### src/rtl/e_term_pipe_if.sv
// Frame relay / wire turnaround bundle for the east termination tile.
// The slave modport is the tile side; the master modport drives the frame and wire inputs.
interface e_term_pipe_if #(
  parameter int FRAME_BITS_PER_ROW = 32,
  parameter int MAX_FRAMES_PER_COL = 20,
  parameter int WIRE_COUNT         = 48
);
  logic [FRAME_BITS_PER_ROW-1:0] FrameData;
  logic [MAX_FRAMES_PER_COL-1:0] FrameStrobe;
  logic [FRAME_BITS_PER_ROW-1:0] FrameData_O;
  logic [MAX_FRAMES_PER_COL-1:0] FrameStrobe_O;
  logic [WIRE_COUNT-1:0]         E_in;
  logic [WIRE_COUNT-1:0]         W_out;
  logic [15:0]                   frame_cnt;
  logic                          strobe_err;
  logic                          cfg_busy;

  modport slave (
    input  FrameData, FrameStrobe, E_in,
    output FrameData_O, FrameStrobe_O, W_out, frame_cnt, strobe_err, cfg_busy
  );

  modport master (
    output FrameData, FrameStrobe, E_in,
    input  FrameData_O, FrameStrobe_O, W_out, frame_cnt, strobe_err, cfg_busy
  );
endinterface

### src/rtl/e_term_pipe.sv
// East termination tile: relays configuration frames through an optional register
// pipeline, turns east wires around to the west, and tracks strobe pulses.
module e_term_pipe #(
  parameter int FRAME_BITS_PER_ROW = 32,
  parameter int MAX_FRAMES_PER_COL = 20,
  parameter int PIPE_STAGES        = 1,
  parameter int WIRE_COUNT         = 48,
  parameter int LOOP_REG           = 1
) (
  input  logic          UserCLK,
  input  logic          Reset,
  output logic          UserCLKo,
  e_term_pipe_if.slave  bus
);

  typedef enum logic {
    IDLE   = 1'b0,
    ACTIVE = 1'b1
  } state_e;

  localparam logic [MAX_FRAMES_PER_COL-1:0] STROBE_ONE = {{(MAX_FRAMES_PER_COL-1){1'b0}}, 1'b1};

  // Clearing the lowest set bit leaves something only when two or more bits were set.
  function automatic logic multi_hot(input logic [MAX_FRAMES_PER_COL-1:0] v);
    return ((v & (v - STROBE_ONE)) != {MAX_FRAMES_PER_COL{1'b0}});
  endfunction

  logic   pipe_nz_s;
  logic   strobe_nz_s;
  state_e state_q, state_d;
  logic [15:0] cnt_q, cnt_d;
  logic   err_q, err_d;
  logic   busy_q, busy_d;

  assign UserCLKo    = UserCLK;
  assign strobe_nz_s = (bus.FrameStrobe != {MAX_FRAMES_PER_COL{1'b0}});

  generate
    if (PIPE_STAGES > 0) begin : g_pipe
      logic [FRAME_BITS_PER_ROW-1:0] data_q   [PIPE_STAGES];
      logic [MAX_FRAMES_PER_COL-1:0] strobe_q [PIPE_STAGES];
      logic                          nz_s;

      // Data and strobe shift together so they stay cycle-aligned.
      always_ff @(posedge UserCLK) begin
        if (Reset) begin
          for (int i = 0; i < PIPE_STAGES; i++) begin
            data_q[i]   <= '0;
            strobe_q[i] <= '0;
          end
        end else begin
          data_q[0]   <= bus.FrameData;
          strobe_q[0] <= bus.FrameStrobe;
          for (int i = 1; i < PIPE_STAGES; i++) begin
            data_q[i]   <= data_q[i-1];
            strobe_q[i] <= strobe_q[i-1];
          end
        end
      end

      // Any strobe still in flight keeps the tile busy.
      always_comb begin
        nz_s = 1'b0;
        for (int i = 0; i < PIPE_STAGES; i++) begin
          nz_s = nz_s | (|strobe_q[i]);
        end
      end

      assign bus.FrameData_O   = data_q[PIPE_STAGES-1];
      assign bus.FrameStrobe_O = strobe_q[PIPE_STAGES-1];
      assign pipe_nz_s         = nz_s;
    end else begin : g_nopipe
      assign bus.FrameData_O   = bus.FrameData;
      assign bus.FrameStrobe_O = bus.FrameStrobe;
      assign pipe_nz_s         = 1'b0;
    end

    if (LOOP_REG != 0) begin : g_loop_reg
      logic [WIRE_COUNT-1:0] w_q;

      // Registered east-to-west turnaround.
      always_ff @(posedge UserCLK) begin
        if (Reset) begin
          w_q <= '0;
        end else begin
          w_q <= bus.E_in;
        end
      end

      assign bus.W_out = w_q;
    end else begin : g_loop_comb
      assign bus.W_out = bus.E_in;
    end
  endgenerate

  // Pulse FSM on the raw input strobe; counts only IDLE->ACTIVE entries.
  always_comb begin
    state_d = state_q;
    cnt_d   = cnt_q;
    err_d   = err_q;
    busy_d  = 1'b0;
    case (state_q)
      IDLE: begin
        if (strobe_nz_s) begin
          state_d = ACTIVE;
          if (cnt_q != 16'hFFFF) begin
            cnt_d = cnt_q + 16'd1;
          end else begin
            cnt_d = cnt_q;
          end
        end else begin
          state_d = IDLE;
        end
      end
      ACTIVE: begin
        if (strobe_nz_s) begin
          state_d = ACTIVE;
        end else begin
          state_d = IDLE;
        end
      end
      default: begin
        state_d = IDLE;
      end
    endcase
    if (multi_hot(bus.FrameStrobe)) begin
      err_d = 1'b1;
    end else begin
      err_d = err_q;
    end
    busy_d = (state_d == ACTIVE) | pipe_nz_s;
  end

  // State, counter and status registers.
  always_ff @(posedge UserCLK) begin
    if (Reset) begin
      state_q <= IDLE;
      cnt_q   <= 16'h0000;
      err_q   <= 1'b0;
      busy_q  <= 1'b0;
    end else begin
      state_q <= state_d;
      cnt_q   <= cnt_d;
      err_q   <= err_d;
      busy_q  <= busy_d;
    end
  end

  assign bus.frame_cnt  = cnt_q;
  assign bus.strobe_err = err_q;
  assign bus.cfg_busy   = busy_q;

endmodule

### src/flat_wrapper.sv
// flat-port wrapper written by rule: the top's interface ports become plain ports
module e_term_pipe_flat 
#(
  parameter int FRAME_BITS_PER_ROW = 32,
  parameter int MAX_FRAMES_PER_COL = 20,
  parameter int PIPE_STAGES        = 1,
  parameter int WIRE_COUNT         = 48,
  parameter int LOOP_REG           = 1
)
  (UserCLK, Reset, UserCLKo, bus_FrameData, bus_FrameStrobe, bus_E_in, bus_FrameData_O, bus_FrameStrobe_O, bus_W_out, bus_frame_cnt, bus_strobe_err, bus_cfg_busy);
  e_term_pipe_if #(.FRAME_BITS_PER_ROW(FRAME_BITS_PER_ROW), .MAX_FRAMES_PER_COL(MAX_FRAMES_PER_COL), .WIRE_COUNT(WIRE_COUNT)) bus_i ();
  input  logic UserCLK;
  input  logic Reset;
  output logic UserCLKo;
  input wire logic [$bits(bus_i.FrameData)-1:0] bus_FrameData;
  input wire logic [$bits(bus_i.FrameStrobe)-1:0] bus_FrameStrobe;
  input wire logic [$bits(bus_i.E_in)-1:0] bus_E_in;
  output wire logic [$bits(bus_i.FrameData_O)-1:0] bus_FrameData_O;
  output wire logic [$bits(bus_i.FrameStrobe_O)-1:0] bus_FrameStrobe_O;
  output wire logic [$bits(bus_i.W_out)-1:0] bus_W_out;
  output wire logic [$bits(bus_i.frame_cnt)-1:0] bus_frame_cnt;
  output wire logic [$bits(bus_i.strobe_err)-1:0] bus_strobe_err;
  output wire logic [$bits(bus_i.cfg_busy)-1:0] bus_cfg_busy;
  assign bus_i.FrameData = bus_FrameData;
  assign bus_i.FrameStrobe = bus_FrameStrobe;
  assign bus_i.E_in = bus_E_in;
  assign bus_FrameData_O = bus_i.FrameData_O;
  assign bus_FrameStrobe_O = bus_i.FrameStrobe_O;
  assign bus_W_out = bus_i.W_out;
  assign bus_frame_cnt = bus_i.frame_cnt;
  assign bus_strobe_err = bus_i.strobe_err;
  assign bus_cfg_busy = bus_i.cfg_busy;
  e_term_pipe #(.FRAME_BITS_PER_ROW(FRAME_BITS_PER_ROW), .MAX_FRAMES_PER_COL(MAX_FRAMES_PER_COL), .PIPE_STAGES(PIPE_STAGES), .WIRE_COUNT(WIRE_COUNT), .LOOP_REG(LOOP_REG)) u_core (.UserCLK(UserCLK), .Reset(Reset), .UserCLKo(UserCLKo), .bus(bus_i));
endmodule
### config.mk
export PLATFORM = asap7
export DESIGN_NAME = e_term_pipe_flat
export DESIGN_NICKNAME = d
export VERILOG_FILES = /design/src/rtl/e_term_pipe_if.sv /design/src/rtl/e_term_pipe.sv /design/src/flat_wrapper.sv
export SDC_FILE = /design/constraint.sdc
export NUM_CORES = 1
export LEC_CHECK = 0
export ABC_AREA = 1
export BUFFER_PORTS_ARGS = -buffer_cell BUFx2_ASAP7_75t_R
export CAP_MARGIN = 30
export CORE_UTILIZATION = 49
export CORNER = BC
export CTS_CLUSTER_DIAMETER = 5
export CTS_CLUSTER_SIZE = 25
export DETAILED_ROUTE_END_ITERATION = 10
export PLACE_DENSITY = 0.87
export SLEW_MARGIN = 0
export SYNTH_ARGS = -nofsm -noshare
export SYNTH_HDL_FRONTEND = slang
export SYNTH_SLANG_ARGS = --single-unit
### constraint.sdc
# times in ps, capacitances in fF
create_clock -name UserCLK -period 250 [get_ports UserCLK]
set_clock_uncertainty 15 [all_clocks]
set_input_delay 25 -clock UserCLK [delete_from_list [all_inputs] [get_ports UserCLK]]
set_output_delay 25 -clock UserCLK [all_outputs]
set_load 5 [all_outputs]
==> summary.txt, run 1 <==
Status
  – Outcome: finished, final reports clean

Synthesis
  – Synth warn: 1
  – Post-Synthesis Net Count: 628
  – Top post-synthesis cells by count: 138 x INVx1, 119 x DFFHQNx1, 102 x AND2x2
  – Asr flop ratio synth: 0%
  – Cell area after synthesis: 67.49 µm²
  – Yosys cell types: 24
  – Seq/Total Area, Yosys: 51.41%
  – Top cells by area, synth: DFFHQNx1 51%, AND2x2 13%, INVx1 8.9%, NOR2x1 5.7%, NAND2x1 3.8%
  – Mapped Cells: 526
  – Most frequent cell after synthesis: INVx1
  – Biggest area consumer among synthesized cells: DFFHQNx1
  – Commonest register cell after synthesis: DFFHQNx1
  – Synth top area share: 51.41%
  – Yosys reg bits: 119
  – Avg Cell Area, Syn: 0.1283 µm²

Timing
  – Unrepaired setup endpoints after global routing: false
  – Final hold vios: 0
  – Setup TNS: 0 ps
  – Setup Viol. Count Final: 0
  – Rel. slew slack: 76.24%
  – Pins Over Slew Limit: 0
  – Worst Tran Pin Value: 76.03 ps
  – Hold slack: 2.073 ps
  – Setup ws final: 8.235 ps

Routing
  – DRC errors left: 0
  – Final WL: 2476 µm
  – Via count: 6859
  – DR iter-0 viols: 128
  – Vias/cell: 5.857
  – Router iterations before antenna repair: 4
  – DRT antenna net count: 0
  – Post-DR wirelength/cell: 2.114 µm

Clocking
  – Clock Pin Slew Worst Setup and Hold Paths: 11 ps
  – Clock root cell: BUFx4
  – CTS buffer count: 17
  – Bufs on Longest Clock Path: 2
  – Worst-skew pair later-pin latency: 55 ps
  – TritonCTS clock tree: done
  – H-tree lvl count: 4

Worst setup path
  – Worst R2R Setup Slack: 15 ps
  – R2R depth: 9
  – CP Class: clock port to output pin
  – CP max stage cell: BUFx10
  – Crit-path cells: BUFx4f, BUFx10, BUFx2
  – Critical path fanouts, max: 16
  – Crit-path leading delay family: buffers and inverters
  – CP arrival: 202 ps
  – Worst R2R Start: u_core.bus.frame_cnt[0]
  – Critical path buffer and inverter count: 3
  – Worst Path Required: 210 ps
  – Setup crit start kind: clock port
  – CP Capture Type: output pin
  – CP peak stage delay: 27 ps
  – Reg-to-Reg End: u_core.bus.frame_cnt[7]

Min path
  – Hold depth: 6
  – Hold-critical path endpoint: u_core.bus.strobe_err
  – Worst min-delay path startpoint: bus_FrameStrobe[12]
  – Worst hold path class: input pin to flip-flop

Power
  – Maximum vdd drop: 9781 µV
  – Leakage power: 0.07180 µW
  – PD cells: 19050 nW/µm²

Run
  – MaxCap Viol Count: 0

Global route
  – Largest net degree at the start of global routing: 36
  – Vias in the first global route: 5965
  – Residual overflow from global routing: 0
  – First-pass GRT wire length: 3163 µm
  – GR Util All Layers: 13.50%

Floorplan
  – CORE AREA: 135.4 µm²
  – Die width: 13.74 µm
  – Ports: 221
  – Row cnt: 43
  – Die height: 13.74 µm
  – Initial core utilization: 49.84%
  – Die area: 188.7 µm²

Placement
  – Final Wtd Congestion: 0.5677
  – I/O Buffers: 220
  – Dpl ws: 2.449 ps
  – HPWL after DPL: 1147 µm

Finish
  – Layout cell share with drive strength beyond 1: 64.06%
  – Layout Area Growth over Synthesis: 71.22%
  – Layout Nets: 1174
  – ANT cells: 0
==> worst max-delay path by stage <==
stage / from / to / slack, ps / cells after the start
6_report: UserCLK / UserCLKo / 8 / 3
5_1_grt: UserCLK / UserCLKo / 4 / 3
4_1_cts: UserCLK / UserCLKo / 1 / 3
3_5_place_dp: bus_FrameStrobe[3] / u_core.bus.frame_cnt[0] / 2 / 10
3_3_place_gp: bus_FrameStrobe[3] / u_core.bus.frame_cnt[3] / 5 / 10
2_1_floorplan: u_core.bus.frame_cnt[2] / u_core.bus.frame_cnt[4] / 20 / 9
==> stage by stage <==
stage | area, µm² | power (µW) | utilization, % | cells
global route | 115.6 | 2235 | 85.34 | 1171
floorplan | 67.49 | 943.1 | - | 526
CTS | 104.8 | 2116 | 77.37 | 1028
detailed placement | 85.47 | 1032 | 63.11 | 822
finish | 115.6 | 2202 | 85.34 | 1171
global placement | 85.47 | 1029 | 63.11 | 822
==> cells in the final DEF, fill, tap and decap left out, drive strengths merged, types with 3 or more instances in the layout <==
| cell type | count |
|---|---|
| AO21 | 3 |
| AND2 | 102 |
| NAND3 | 14 |
| OAI21 | 13 |
| NOR3 | 6 |
| XOR2 | 7 |
| DFFHQN | 119 |
| NAND2 | 30 |
| AOI21 | 17 |
| INV | 142 |
| NOR2 | 46 |
| AND4 | 3 |
| BUF | 573 |
==> routing by layer <==
| metal | wire length [µm] | global-route usage, % | share of wire [%] |
|---|---|---|---|
| M6 | 0 | 0 | 0 |
| M2 | 776 | 26.78 | 31 |
| M3 | 1210 | 28.06 | 49 |
| M5 | 183 | 5.496 | 7.4 |
| M4 | 306 | 5.598 | 12 |
| M7 | 0 | 0 | 0 |
==> final cells by class <==
class	count	area, µm²
flip-flops and latches	119	34.70
clock buffers	29	6.342
clock inverters	4	0.3645
inverters	138	6.051
fillers	441	19.86
well taps	86	2.508
multi-input cells	251	25.35
repair buffers	544	40.24
==> flip-flops by register name, summed over array words and instances, names as in the netlist <==
signal,count
u_core.g_pipe.strobe_q,20
u_core.g_pipe.data_q,32
u_core.bus.cfg_busy,1
u_core.bus.strobe_err,1
u_core.bus.W_out,48
u_core.state_q,1
u_core.bus.frame_cnt,16
==> timing repair <==
| item | in CTS | in global routing |
|---|---|---|
| hold endpoints to repair | 115 | 58 |
| hold buffers | 174 | 135 |
| resized for setup | 0 | 2 |
| setup buffers | 0 | 8 |
| endpoints found under the setup margin | 0 | 10 |
==> worst min-delay path, stage by stage <==
cell and delay (ps):
BUFx2 10, BUFx2 16, OAI21x1 10, NAND3x1 7
NOR2x1 7, AOI21x1 7
==> logic make-up after synthesis <==
family	Yosys count	share of synthesized area, %
AND/OR/NAND/NOR	206	29.29
AO/OA/AOI/OAI	36	6.135
XOR/XNOR	7	1.663
flip-flops	119	51.41
adder cells (fa/ha/maj)	2	0.3889
buffers and inverters	156	11.10
==> power by group <==
part	leakage (µW)	switching (µW)	internal, µW	total (µW)
clock network	0.00638	352	723	1080
registers	0.0190	18.1	741	760
logic	0.0464	176	190	367
No activity file was read; power rests on OpenSTA's default activity.
==> run 2, diff against run 1 <==
- CORE_UTILIZATION: 49 -> 51
- CTS_BUF_LIST: not set -> BUFx8_ASAP7_75t_R
- MAX_ROUTING_LAYER: not set -> M5
- PLACE_DENSITY: 0.87 -> 0.9
==> run 2 against run 1 <==
- the flow now finishes with violations (negative hold slack)
- sequential power about the same
- cell count increased by 5.9%
- largest cell class unchanged
- power decreased by 12%
- combinational power increased by 8.4%
- die area decreased by 3.4%
- clock power decreased by 28%
- worst hold slack got worse by 5.2 ps
- register-to-register slack got worse by 5 ps
- critical endpoint is now u_core.bus.frame_cnt[5]
- first-iteration DRC count increased by 2.3%
- utilization increased by 6.1 points
==> summary.txt, run 2 (synthesis results as in run 1) <==
Finish
  – Seq. cell area: 34.70 µm² (unchanged)
  – Most frequent cells in the layout: 601 x BUFx2, 138 x INVx1, 119 x DFFHQNx1 (was 531 x BUFx2, 137 x INVx1, 119 x DFFHQNx1)
  – # fillers: 300 (was 441)
  – Most common cell after layout, fill and taps aside: BUFx2 (unchanged)
  – Layout Area Growth over Synthesis: 75.91% (was 71.22%)
  – Post-Route Utilization: 91.45% (was 85.34%)
  – Layout Nets: 1245 (was 1174)
  – ANT cells: 0 (unchanged)
  – Max FFs per register: 48 (unchanged)
  – Layout cell share with drive strength beyond 1: 66.09% (was 64.06%)
  – Multi-input logic area: 25.30 µm² (was 25.35 µm²)

Timing
  – Pins Over Slew Limit: 0 (unchanged)
  – Fin crit period: 240.3 ps
  – Setup TNS: 0 ps (unchanged)
  – Hold slack: -3.106 ps (was 2.073 ps)
  – Fmax: 4162 MHz
  – Rel. slew slack: 81.34% (was 76.24%)
  – Crit share post-route: 96.12%
  – Worst Tran Pin Value: 59.73 ps (was 76.03 ps)
  – Final hold vios: 14 (was 0)
  – Unrepaired setup endpoints after global routing: false (unchanged)
  – Setup Viol. Count Final: 0 (unchanged)
  – Setup ws final: 9.709 ps (was 8.235 ps)

Run
  – MaxCap Viol Count: 0 (unchanged)

Placement
  – Final Wtd Congestion: 0.6455 (was 0.5677)
  – HPWL after DPL: 1204 µm (was 1147 µm)
  – Dpl ws: 1.872 ps (was 2.449 ps)
  – I/O Buffers: 220 (unchanged)

Routing
  – M2 WL: 933 µm (was 776 µm)
  – M3 routed WL: 1460 µm (was 1210 µm)
  – DRC errors left: 0 (unchanged)
  – Final WL: 3013 µm (was 2476 µm)
  – DRT antenna net count: 0 (unchanged)
  – Via count: 7823 (was 6859)
  – DR iter-0 viols: 131 (was 128)
  – Vias/cell: 6.309 (was 5.857)
  – Router iterations before antenna repair: 4 (unchanged)
  – Post-DR wirelength/cell: 2.430 µm (was 2.114 µm)
  – WL M4: 473 µm (was 306 µm)

Min path
  – Worst hold path class: input pin to flip-flop (unchanged)

Worst setup path
  – Worst Path Required: 285 ps (was 210 ps)
  – CP max stage cell: DFFHQNx1 (was BUFx10)
  – CP Capture Type: flip-flop (was output pin)
  – CP Class: flip-flop to flip-flop (was clock port to output pin)
  – Setup crit start kind: flip-flop (was clock port)
  – Critical path buffer and inverter count: 1 (was 3)
  – CP arrival: 276 ps (was 202 ps)
  – Crit-path cells: NOR2x1, NAND2x1, NOR3x1, NAND3x1, NOR3x1, NAND2x1, BUFx3, NAND3x1, AOI21x1 (was BUFx4f, BUFx10, BUFx2)
  – Crit-path leading delay family: simple AND/OR/NAND/NOR gates (was buffers and inverters)
  – Critical path fanouts, max: 6 (was 16)
  – CP peak stage delay: 57 ps (was 27 ps)

Power
  – Pint: 1347 µW (was 1655 µW)
  – Combinational share of power: 20.6% (was 16.7%)
  – PD cells: 16310 nW/µm² (was 19050 nW/µm²)
  – Maximum vdd drop: 7480 µV (was 9781 µV)
  – Switching share of total power: 30.45% (was 24.84%)
  – Clock Power Share: 40.2% (was 48.8%)
  – Sequential power share: 39.3% (was 34.5%)
  – Sw power: 589.6 µW (was 547.0 µW)
  – Leakage power: 0.07202 µW (was 0.07180 µW)

Status
  – Outcome: finished with violations (was finished, final reports clean)
  – Failing checks: negative hold slack

Floorplan
  – Die width: 13.50 µm (was 13.74 µm)
  – Row cnt: 42 (was 43)
  – Ports: 221 (unchanged)
  – Die area: 182.3 µm² (was 188.7 µm²)
  – Initial core utilization: 51.99% (was 49.84%)
  – CORE AREA: 129.8 µm² (was 135.4 µm²)
  – Die height: 13.50 µm (was 13.74 µm)

Global route
  – M4 Track Usage GR: 6.028% (was 5.598%)
  – GR Util M3: 29.04% (was 28.06%)
  – M2 GRT Util: 28.66% (was 26.78%)
  – First-pass GRT wire length: 3136 µm (was 3163 µm)
  – Largest net degree at the start of global routing: 37 (was 36)
  – Residual overflow from global routing: 0 (unchanged)
  – GR peak layer: M3 (unchanged)
  – Vias in the first global route: 5872 (was 5965)
  – GR Util All Layers: 18.43% (was 13.50%)

Clocking
  – Worst-skew pair later-pin latency: 63 ps (was 55 ps)
  – Clock Pin Slew Worst Setup and Hold Paths: 14 ps (was 11 ps)
  – TritonCTS clock tree: done (unchanged)
run 2: cell count changes in the layout (fill, tap and decap cells not counted), moves of 4 or more:
cell / before / now
BUFx10: 16 / 0
BUFx2: 531 / 601
BUFx24: 4 / 0
BUFx8: 1 / 20
INVx4: 0 / 4
run 2: metal layers:
metal  part of all wire, %  up-vias
M1                       -     2742
M2                      31     3993
M3                      48      918
M4                      16      170
M5                     4.8        0
M6                       0        0
M7                       0        -
run 2: worst paths after layout:
| path | depth (start not counted) | endpoint | startpoint | slack, ps |
|---|---|---|---|---|
| setup / recovery | 9 | u_core.bus.frame_cnt[5] | u_core.bus.frame_cnt[0] | 10 |
| hold / removal | 5 | u_core.bus.W_out[38] | bus_E_in[38] | -3 |
| setup reg to reg | 9 | u_core.bus.frame_cnt[5] | u_core.bus.frame_cnt[0] | 10 |
| hold reg to reg | 1 | u_core.bus.frame_cnt[14] | u_core.bus.frame_cnt[14] | 26 |
run 2: worst register-to-register path, stage delays in order, from the launching register on:
cell and delay [ps]:
DFFHQNx1 57, NOR2x1 23, NAND2x1 16, NOR3x1 13
NAND3x1 20, NOR3x1 23, NAND2x1 16, BUFx3 23
NAND3x1 11, AOI21x1 10
run 2: area by class of cell:
cell class	instances	share of cell area, %
sequential	119	29.23
inverter	138	5.096
clock inverter	15	1.425
timing repair buffer	612	37.87
tap	84	2.063
clock buffer	21	3.009
multi-input combinational	251	21.31
run 2: power groups by stage:
stage | clock [µW] | combinational [µW] | sequential, µW
6_report | 778 | 398 | 761
3_3_place_gp | 17.5 | 237 | 774
3_5_place_dp | 17.5 | 239 | 775
4_1_cts | 743 | 300 | 756
5_1_grt | 793 | 405 | 761
2_1_floorplan | 17.5 | 153 | 772
run 2: timing repair:
item / in CTS / in global routing
endpoints found under the hold margin: 112 / 112
endpoints found under the setup margin: 0 / 3
setup buffers: 0 / 4
resized for setup: 0 / 0
hold buffers: 174 / 207
run 2: stage by stage:
step,cells,power (µW),cell area [µm²],hold WS [ps]
6_report,1240,1937,118.7,-3.106
5_1_grt,1240,1959,118.7,-5.673
4_1_cts,1029,1799,103.2,-42.76
3_5_place_dp,820,1032,85.35,23.82
3_3_place_gp,820,1029,85.35,23.79
2_1_floorplan,526,943.1,67.49,11.31
